$ cat config.mk
export PLATFORM = ihp-sg13g2
export DESIGN_NAME = instr_fetch_unit
export DESIGN_NICKNAME = d
export VERILOG_FILES = /design/src/rtl/instr_fetch_unit.sv
export SDC_FILE = /design/constraint.sdc
export NUM_CORES = 1
export LEC_CHECK = 0
export CORE_ASPECT_RATIO = 1.5
export CORE_MARGIN = 20
export CORE_UTILIZATION = 35
export CTS_CLUSTER_DIAMETER = 100
export CTS_CLUSTER_SIZE = 5
export DETAILED_ROUTE_END_ITERATION = 8
export DONT_BUFFER_PORTS = 1
export PLACE_DENSITY_LB_ADDON = 0.15
export SYNTH_ARGS = -nofsm -noshare
export SYNTH_HDL_FRONTEND = slang
export SYNTH_SLANG_ARGS = --single-unit
$ cat constraint.sdc
create_clock -name clk -period 1.41 [get_ports clk]
set_input_delay 0.282 -clock clk [delete_from_list [all_inputs] [get_ports clk]]
set_output_delay 0.282 -clock clk [all_outputs]
set_load 0.02 [all_outputs]
$ cat src/rtl/instr_fetch_unit.sv
// instr_fetch_unit: owns the PC, sequences single-outstanding RAM reads and
// queues returned words in a 2-entry buffer for the decoder.
// Optional macro FETCH_PERF_EN adds the fetch_count / stall_count counters.
module instr_fetch_unit #(
  parameter int unsigned       ADDR_W   = 16,
  parameter int unsigned       DATA_W   = 16,
  parameter logic [ADDR_W-1:0] RESET_PC = '0,
  parameter int unsigned       RD_LAT   = 1
) (
  input  logic              clk,
  input  logic              rst_n,
  input  logic              fetch_en,
  input  logic              redirect_valid,
  input  logic [ADDR_W-1:0] redirect_pc,
  output logic [ADDR_W-1:0] ram_addr,
  input  logic [DATA_W-1:0] ram_data,
  output logic              instr_valid,
  output logic [DATA_W-1:0] instr_data,
  output logic [ADDR_W-1:0] instr_pc,
  input  logic              instr_ready,
  output logic [ADDR_W-1:0] fetch_pc
`ifdef FETCH_PERF_EN
  ,
  output logic [15:0]       fetch_count,
  output logic [15:0]       stall_count
`endif
);

  localparam int unsigned CNT_W = 2;

  typedef enum logic [1:0] {
    ST_IDLE  = 2'd0,
    ST_ISSUE = 2'd1,
    ST_WAIT  = 2'd2
  } state_t;

  state_t             state, state_n;
  logic [CNT_W-1:0]   wait_cnt, cnt_n;
  logic [ADDR_W-1:0]  pc_n, addr_n;

  // Buffer head lives directly in the instr_* output registers; slot 1 behind it.
  logic               h_valid_n;
  logic [DATA_W-1:0]  h_data_n;
  logic [ADDR_W-1:0]  h_pc_n;
  logic               s1_valid, s1_valid_n;
  logic [DATA_W-1:0]  s1_data, s1_data_n;
  logic [ADDR_W-1:0]  s1_pc, s1_pc_n;

  logic               push;
  logic               pop;

  // State, PC, address and buffer registers
  always_ff @(posedge clk or negedge rst_n) begin
    if (!rst_n) begin
      state       <= ST_IDLE;
      wait_cnt    <= '0;
      fetch_pc    <= RESET_PC;
      ram_addr    <= RESET_PC;
      instr_valid <= 1'b0;
      instr_data  <= '0;
      instr_pc    <= '0;
      s1_valid    <= 1'b0;
      s1_data     <= '0;
      s1_pc       <= '0;
    end else begin
      state       <= state_n;
      wait_cnt    <= cnt_n;
      fetch_pc    <= pc_n;
      ram_addr    <= addr_n;
      instr_valid <= h_valid_n;
      instr_data  <= h_data_n;
      instr_pc    <= h_pc_n;
      s1_valid    <= s1_valid_n;
      s1_data     <= s1_data_n;
      s1_pc       <= s1_pc_n;
    end
  end

  // Next-state: request sequencing, buffer pop/push, redirect override
  always_comb begin
    state_n    = state;
    cnt_n      = wait_cnt;
    pc_n       = fetch_pc;
    addr_n     = ram_addr;
    h_valid_n  = instr_valid;
    h_data_n   = instr_data;
    h_pc_n     = instr_pc;
    s1_valid_n = s1_valid;
    s1_data_n  = s1_data;
    s1_pc_n    = s1_pc;
    push       = 1'b0;
    pop        = instr_valid & instr_ready;

    if (pop) begin
      h_valid_n  = s1_valid;
      h_data_n   = s1_data;
      h_pc_n     = s1_pc;
      s1_valid_n = 1'b0;
    end

    case (state)
      ST_IDLE: begin
        if (fetch_en && !s1_valid) state_n = ST_ISSUE;
      end
      ST_ISSUE: begin
        state_n = ST_WAIT;
        cnt_n   = CNT_W'(RD_LAT - 1);
      end
      ST_WAIT: begin
        if (wait_cnt == '0) begin
          push   = 1'b1;
          pc_n   = fetch_pc + ADDR_W'(1);
          addr_n = fetch_pc + ADDR_W'(1);
        end else begin
          cnt_n = wait_cnt - CNT_W'(1);
        end
      end
      default: state_n = ST_IDLE;
    endcase

    // Captured word goes to the first free slot after any pop this cycle
    if (push) begin
      if (!h_valid_n) begin
        h_valid_n = 1'b1;
        h_data_n  = ram_data;
        h_pc_n    = fetch_pc;
      end else begin
        s1_valid_n = 1'b1;
        s1_data_n  = ram_data;
        s1_pc_n    = fetch_pc;
      end
      state_n = (fetch_en && !s1_valid_n) ? ST_ISSUE : ST_IDLE;
    end

    // Redirect discards buffer and any in-flight word
    if (redirect_valid) begin
      h_valid_n  = 1'b0;
      s1_valid_n = 1'b0;
      pc_n       = redirect_pc;
      addr_n     = redirect_pc;
      cnt_n      = '0;
      state_n    = fetch_en ? ST_ISSUE : ST_IDLE;
    end
  end

`ifdef FETCH_PERF_EN
  localparam int unsigned PERF_W = 16;

  // Saturating push and decoder-stall counters
  always_ff @(posedge clk or negedge rst_n) begin
    if (!rst_n) begin
      fetch_count <= '0;
      stall_count <= '0;
    end else begin
      if (redirect_valid)
        fetch_count <= '0;
      else if (push && (fetch_count != '1))
        fetch_count <= fetch_count + PERF_W'(1);
      if (instr_valid && !instr_ready && (stall_count != '1))
        stall_count <= stall_count + PERF_W'(1);
    end
  end
`endif

endmodule

==> results of run 1 <==
## logic make-up after synthesis
| group | Yosys count | share of synthesized area (%) |
|---|---|---|
| mux | 97 | 23.2 |
| flops | 86 | 55.3 |
| simple gates | 81 | 10.2 |
| buf+inv | 41 | 7.26 |
| compound gates | 23 | 2.81 |
| xor+xnor | 7 | 1.33 |
## where the power goes
| group | internal, mW | switching, mW |
|---|---|---|
| Clock | 1.72 | 0.781 |
| Combinational | 0.384 | 0.236 |
| Sequential | 3.87 | 0.378 |
## layout by cell type, fill, tap and decap left out, drive strengths merged
cell type  netlist  final
a22oi            1      1
nand2b           3      3
a21o             1      1
dfrbpq          86     86
buf             35     57
nor2b           12     12
nand2           20     20
a21oi            4      4
or2              2      2
or4              8      8
xnor2            2      2
nand4            6      6
o21ai           17     17
and3             1      1
nand3           16     16
nor4             1      1
inv              6     16
nor3             1      1
and2             2      2
and4             2      2
nor2             6      6
or3              1      1
mux2            97     97
xor2             5      5
## synthesized netlist by cell type, types with 2 or more instances
library cell	instances	share of area (%)
mux2_1	94	22
mux2_2	3	0.79
and2_1	2	0.24
nor2b_1	11	1.3
nand4_1	6	0.86
o21ai_1	17	2.0
nor2_1	5	0.48
a21oi_1	4	0.48
buf_16	6	3.6
xnor2_1	2	0.38
buf_1	25	2.4
or4_1	8	1.5
and4_1	2	0.38
xor2_1	5	0.95
dfrbpq_1	86	55
nand2b_1	3	0.36
nand2_1	19	1.8
buf_4	3	0.57
nand3_1	16	1.9
inv_1	6	0.43
## final timing paths
kind / start / end / slack (ns) / cells past startpoint
max in group asynchronous: rst_n / s1_data[3]$_DFFE_PN0P_ / 1.25 / 0
min in group asynchronous: rst_n / fetch_pc[0]$_DFFE_PN0P_ / 0.10 / 0
max reg2reg: fetch_pc[1]$_DFFE_PN0P_ / fetch_pc[8]$_DFFE_PN0P_ / 0.22 / 5
min reg2reg: wait_cnt[1]$_DFFE_PN0P_ / wait_cnt[1]$_DFFE_PN0P_ / 0.30 / 2
max: fetch_pc[6]$_DFFE_PN0P_ / ram_addr[6] / 0.18 / 2
min: redirect_valid / s1_valid$_DFF_PN0_ / 0.05 / 1
## critical path: stages, from the launching register on
cell	delay, ns
dfrbpq_1	0.30
buf_1	0.16
buf_1	0.20
## per-layer routing
layer   up-vias  wire length (um)  part of all wire [%]  track usage [%]
Metal3       21              6970                    48             9.56
Metal4        0               139                  0.97           0.0645
Metal1     1296                 -                     -                -
Metal5        -                 0                     0                0
Metal2     1223              7290                    51             13.4
## per-stage QoR
step | utilization, % | setup slack (ns) | cells | cell area, um2 | total power [mW]
floorplan | - | 0.314 | 335 | 7620 | 4.76
CTS | 38.8 | 0.162 | 367 | 8280 | 7.47
finish | 38.8 | 0.179 | 367 | 8280 | 7.37
global route | 38.8 | 0.110 | 367 | 8280 | 7.63
global placement | 35.1 | 0.143 | 340 | 7480 | 4.92
detailed placement | 35.1 | 0.180 | 340 | 7480 | 4.93
## flip-flops by register name, indices dropped and copies added (netlist names)
register	flops
s1_data	16
s1_pc	16
fetch_pc	16
instr_pc	16
state	2
instr_data	16
instr_valid	1
wait_cnt	2
s1_valid	1
## layout make-up
type                            count  area (um2)
Timing Repair Buffer               40         374
Sequential cell                    86        4210
Fill cell                        1278       13000
Clock inverter                     10        54.4
Multi-Input combinational cell    208        2860
Clock buffer                       17         749
Inverter                            6        32.7
==> metrics.cfg, run 1 <==
[flow_run]
cap_violations = 0

[yosys]
yosysSeqAreaShare_pct = 55.3
yosysUniqueCellTypes = 32
synth_flop_cell = dfrbpq_1
ys_warn_count = 1
syn_nets = 372
synth-seq-cells = 86
syn_area_mm2 = 0.00762
syn_avg_cell_area_um2 = 22.8
syn_inst = 335

[timing]
rsz0062_at_grt = false
fin_hold_ws_ns = 0.0472
tightest_slew_ns = 0.357
relSlewSlack_pct = 85.8
fin_skew_ns = 0.00497
period_minus_slack_ns = 1.23
setup_viol_count_final = 0
setup_tns_ns = 0
finalCritPeriodShare_pct = 87.3
drv_fanout = 1
final-max-slew-violation-count = 0
final_hold_viol_count = 0
max_freq_mhz = 813

[die]
ioPinCount = 102
die_y_um = 221
initial_core_util_pct = 35.8
rows = 47
fp.dieArea_mm2 = 0.0354
die_x_um = 160
coreArea_mm2 = 0.0213
tap_cells = 0

[global_routing]
overflow = 0
grt_max_degree = 87
grt_pass1_vias = 2744
grt_antenna_before_repair = 0
grt_first_pass_wirelength_um = 21400
grt.total_usage_pct = 5.65

[setup_path]
critPathMaxFanout = 8
arrival_ns = 0.95
path_class = flop to output port
required_ns = 1.13
startpoint_type = flop
cp-end-kind = output port

[status]
outcome = complete, but fails checks
violations = fanout limit

[final_layout]
finalNetCount = 396
diodes = 0
drive_gt1_share_pct = 8.72
area_delta_synth_final_pct = 8.62

[route]
routed_wl_um = 14400
vias_per_cell = 6.92
remaining_drc_errors = 0
wl_per_cell_um = 39.2
via_count = 2540
firstDrtPassIters = 4
antenna_left = 0
drtIter0Drc = 93

[placed_design]
portBuffers = 0
gp_congestion = 0.534
dp_hpwl_um = 10500

[cts]
cts_max_level = 4
holdBufCountCts = 0
numCtsBuffers = 17
insertion_delay_ns = 0.29
cts-root-buf = buf_8
cts_tree = done
clk_pin_slew_worst_paths_ns = 0.03
cts_setup_buffers = 0
clk_path_buf_depth = 2
postCtsResizedCells = 0
cts_num_sinks = 86

[power]
p_leak_nw = 874
power_density_mw_per_mm2 = 890
ir_drop_uv = 20800

[hold_path]
hp-class = input port to flop

Power figures use the tool's default switching activity.
==> run 2, diff against run 1 <==
--- a/config.mk
+++ b/config.mk
@@ -7,7 +7,8 @@
 export LEC_CHECK = 0
 export CORE_ASPECT_RATIO = 1.5
 export CORE_MARGIN = 20
-export CORE_UTILIZATION = 35
+export CORE_UTILIZATION = 50
+export CTS_BUF_LIST = sg13g2_buf_4 sg13g2_buf_8 sg13g2_buf_16
 export CTS_CLUSTER_DIAMETER = 100
 export CTS_CLUSTER_SIZE = 5
 export DETAILED_ROUTE_END_ITERATION = 8
==> metrics.cfg, run 2 (synthesized netlist as in run 1, its figures left out) <==
[timing]
fin_skew_ns = 0.00678  ; was 0.00497 ns
final_hold_viol_count = 0  ; unchanged
period_minus_slack_ns = 1.19  ; was 1.23 ns
setup_tns_ns = 0  ; unchanged
final-max-slew-violation-count = 0  ; unchanged
fin_hold_ws_ns = 0.0529  ; was 0.0472 ns
setup_viol_count_final = 0  ; unchanged
rsz0062_at_grt = false  ; unchanged
max_freq_mhz = 843  ; was 813 MHz
relSlewSlack_pct = 87.1  ; was 85.8%
drv_fanout = 1  ; unchanged
tightest_slew_ns = 0.324  ; was 0.357 ns
finalCritPeriodShare_pct = 84.1  ; was 87.3%

[setup_path]
critPathMaxFanout = 8  ; unchanged
startpoint_type = flop  ; unchanged
arrival_ns = 1.36  ; was 0.95 ns
required_ns = 1.58  ; was 1.13 ns
cp_slowest_stage_delay_ns = 0.27  ; was 0.30 ns
crit_chain = nor2b_2 > nand2_2 > nand2b_1 > buf_4 > mux2_1  ; was buf_1 > buf_1
path_class = flop to flop  ; was flop to output port
cp-end-kind = flop  ; was output port
critPathSlowestCell = nand2b_1  ; was dfrbpq_1

[cts]
cts_num_sinks = 86  ; unchanged
clk_pin_slew_worst_paths_ns = 0.03  ; about the same
holdBufCountCts = 0  ; unchanged
postCtsResizedCells = 0  ; unchanged
cts_tree = done  ; unchanged
cts_max_level = 4  ; unchanged
insertion_delay_ns = 0.29  ; about the same
cts-root-buf = buf_8  ; unchanged
numCtsBuffers = 17  ; unchanged
clk_path_buf_depth = 2  ; unchanged
cts_setup_buffers = 0  ; unchanged

[global_routing]
grt_max_degree = 87  ; unchanged
grt_antenna_before_repair = 0  ; unchanged
grt.total_usage_pct = 7.06  ; was 5.65%
grt_first_pass_wirelength_um = 20200  ; was 21400 um
overflow = 0  ; unchanged
grt_pass1_vias = 2612  ; was 2744

[power]
power_density_mw_per_mm2 = 891  ; was 890 mW/mm2
ir_drop_uv = 6040  ; was 20800 uV
p_leak_nw = 470  ; was 874 nW
total_power_mw = 7.34  ; was 7.37 mW

[final_layout]
num-fill-cells = 755  ; was 1278
multi_input_area_mm2 = 0.00286  ; unchanged
area_delta_synth_final_pct = 8.05  ; was 8.62%
final_common_cell = mux2_1  ; unchanged
register_area_mm2 = 0.00421  ; unchanged
finalNetCount = 397  ; was 396
diodes = 0  ; unchanged
most-common-layout-cells = mux2_1 (94), dfrbpq_1 (86), buf_1 (32)  ; unchanged
drive_gt1_share_pct = 8.97  ; was 8.72%

[hold_path]
hp-class = input port to flop  ; unchanged

[die]
die_y_um = 191  ; was 221 um
coreArea_mm2 = 0.0148  ; was 0.0213 mm2
rows = 39  ; was 47
initial_core_util_pct = 51.5  ; was 35.8%
die_x_um = 141  ; was 160 um
ioPinCount = 102  ; unchanged
fp.dieArea_mm2 = 0.0269  ; was 0.0354 mm2
tap_cells = 0  ; unchanged

[route]
wl_per_cell_um = 36.1  ; was 39.2 um
vias_per_cell = 6.71  ; was 6.92
firstDrtPassIters = 4  ; unchanged
drtIter0Drc = 158  ; was 93
antenna_left = 0  ; unchanged
remaining_drc_errors = 0  ; unchanged
routed_wl_um = 13300  ; was 14400 um
via_count = 2468  ; was 2540

[status]
outcome = complete, but fails checks  ; unchanged
violations = fanout limit  ; unchanged

[placed_design]
gp_congestion = 0.551  ; was 0.534
portBuffers = 0  ; unchanged
dp_hpwl_um = 9770  ; was 10500 um

[flow_run]
cap_violations = 0  ; unchanged

run 2: changes by cell type in the layout (fill, tap and decap cells not counted):
cell,delta
buf_2,+4
buf_8,-4
buf_4,+1
run 2: stage by stage:
step	cells	setup WS [ns]	utilization, %	area, um2
2_1_floorplan	335	0.314	-	7620
3_3_place_gp	341	0.215	50.3	7430
3_5_place_dp	341	0.178	50.3	7430
4_1_cts	368	0.170	55.7	8240
5_1_grt	368	0.0740	55.7	8240
6_report	368	0.224	55.7	8240
run 2: final cells by class:
cell class | instances | area share, %
Sequential cell | 86 | 51.2
Multi-Input combinational cell | 208 | 34.7
Clock buffer | 17 | 9.10
Timing Repair Buffer | 41 | 4.01
Clock inverter | 10 | 0.661
Inverter | 6 | 0.397
run 2: routing by layer:
metal	vias up	wire length [um]	global-route usage [%]
Metal3	20	5840	10.8
Metal4	0	114	0
Metal2	1137	7350	18.3
Metal5	-	0	0
Metal1	1311	-	-
run 2: power by group:
group	total (mW)	switching (mW)	internal [mW]
clock	2.47	0.750	1.72
sequential	4.25	0.375	3.88
combinational	0.618	0.234	0.384
run 2: final timing paths:
kind	start	to	slack [ns]	cells past startpoint
setup / recovery	state[1]$_DFFE_PN0P_	instr_pc[2]$_DFF_PN0_	0.22	5
hold / removal	redirect_valid	instr_valid$_DFF_PN0_	0.05	1
setup reg to reg	state[1]$_DFFE_PN0P_	instr_pc[2]$_DFF_PN0_	0.22	5
hold reg to reg	wait_cnt[1]$_DFFE_PN0P_	wait_cnt[1]$_DFFE_PN0P_	0.30	2
max in group asynchronous	rst_n	s1_pc[13]$_DFFE_PN0P_	1.24	0
min in group asynchronous	rst_n	fetch_pc[6]$_DFFE_PN0P_	0.09	0
run 2: critical path, delay by kind of cell, from the launching register on:
kind	cells	cell delay, ns
buffers and inverters	1	0.19
DFF	1	0.21
muxes	1	0.15
and+or+nand+nor	3	0.51
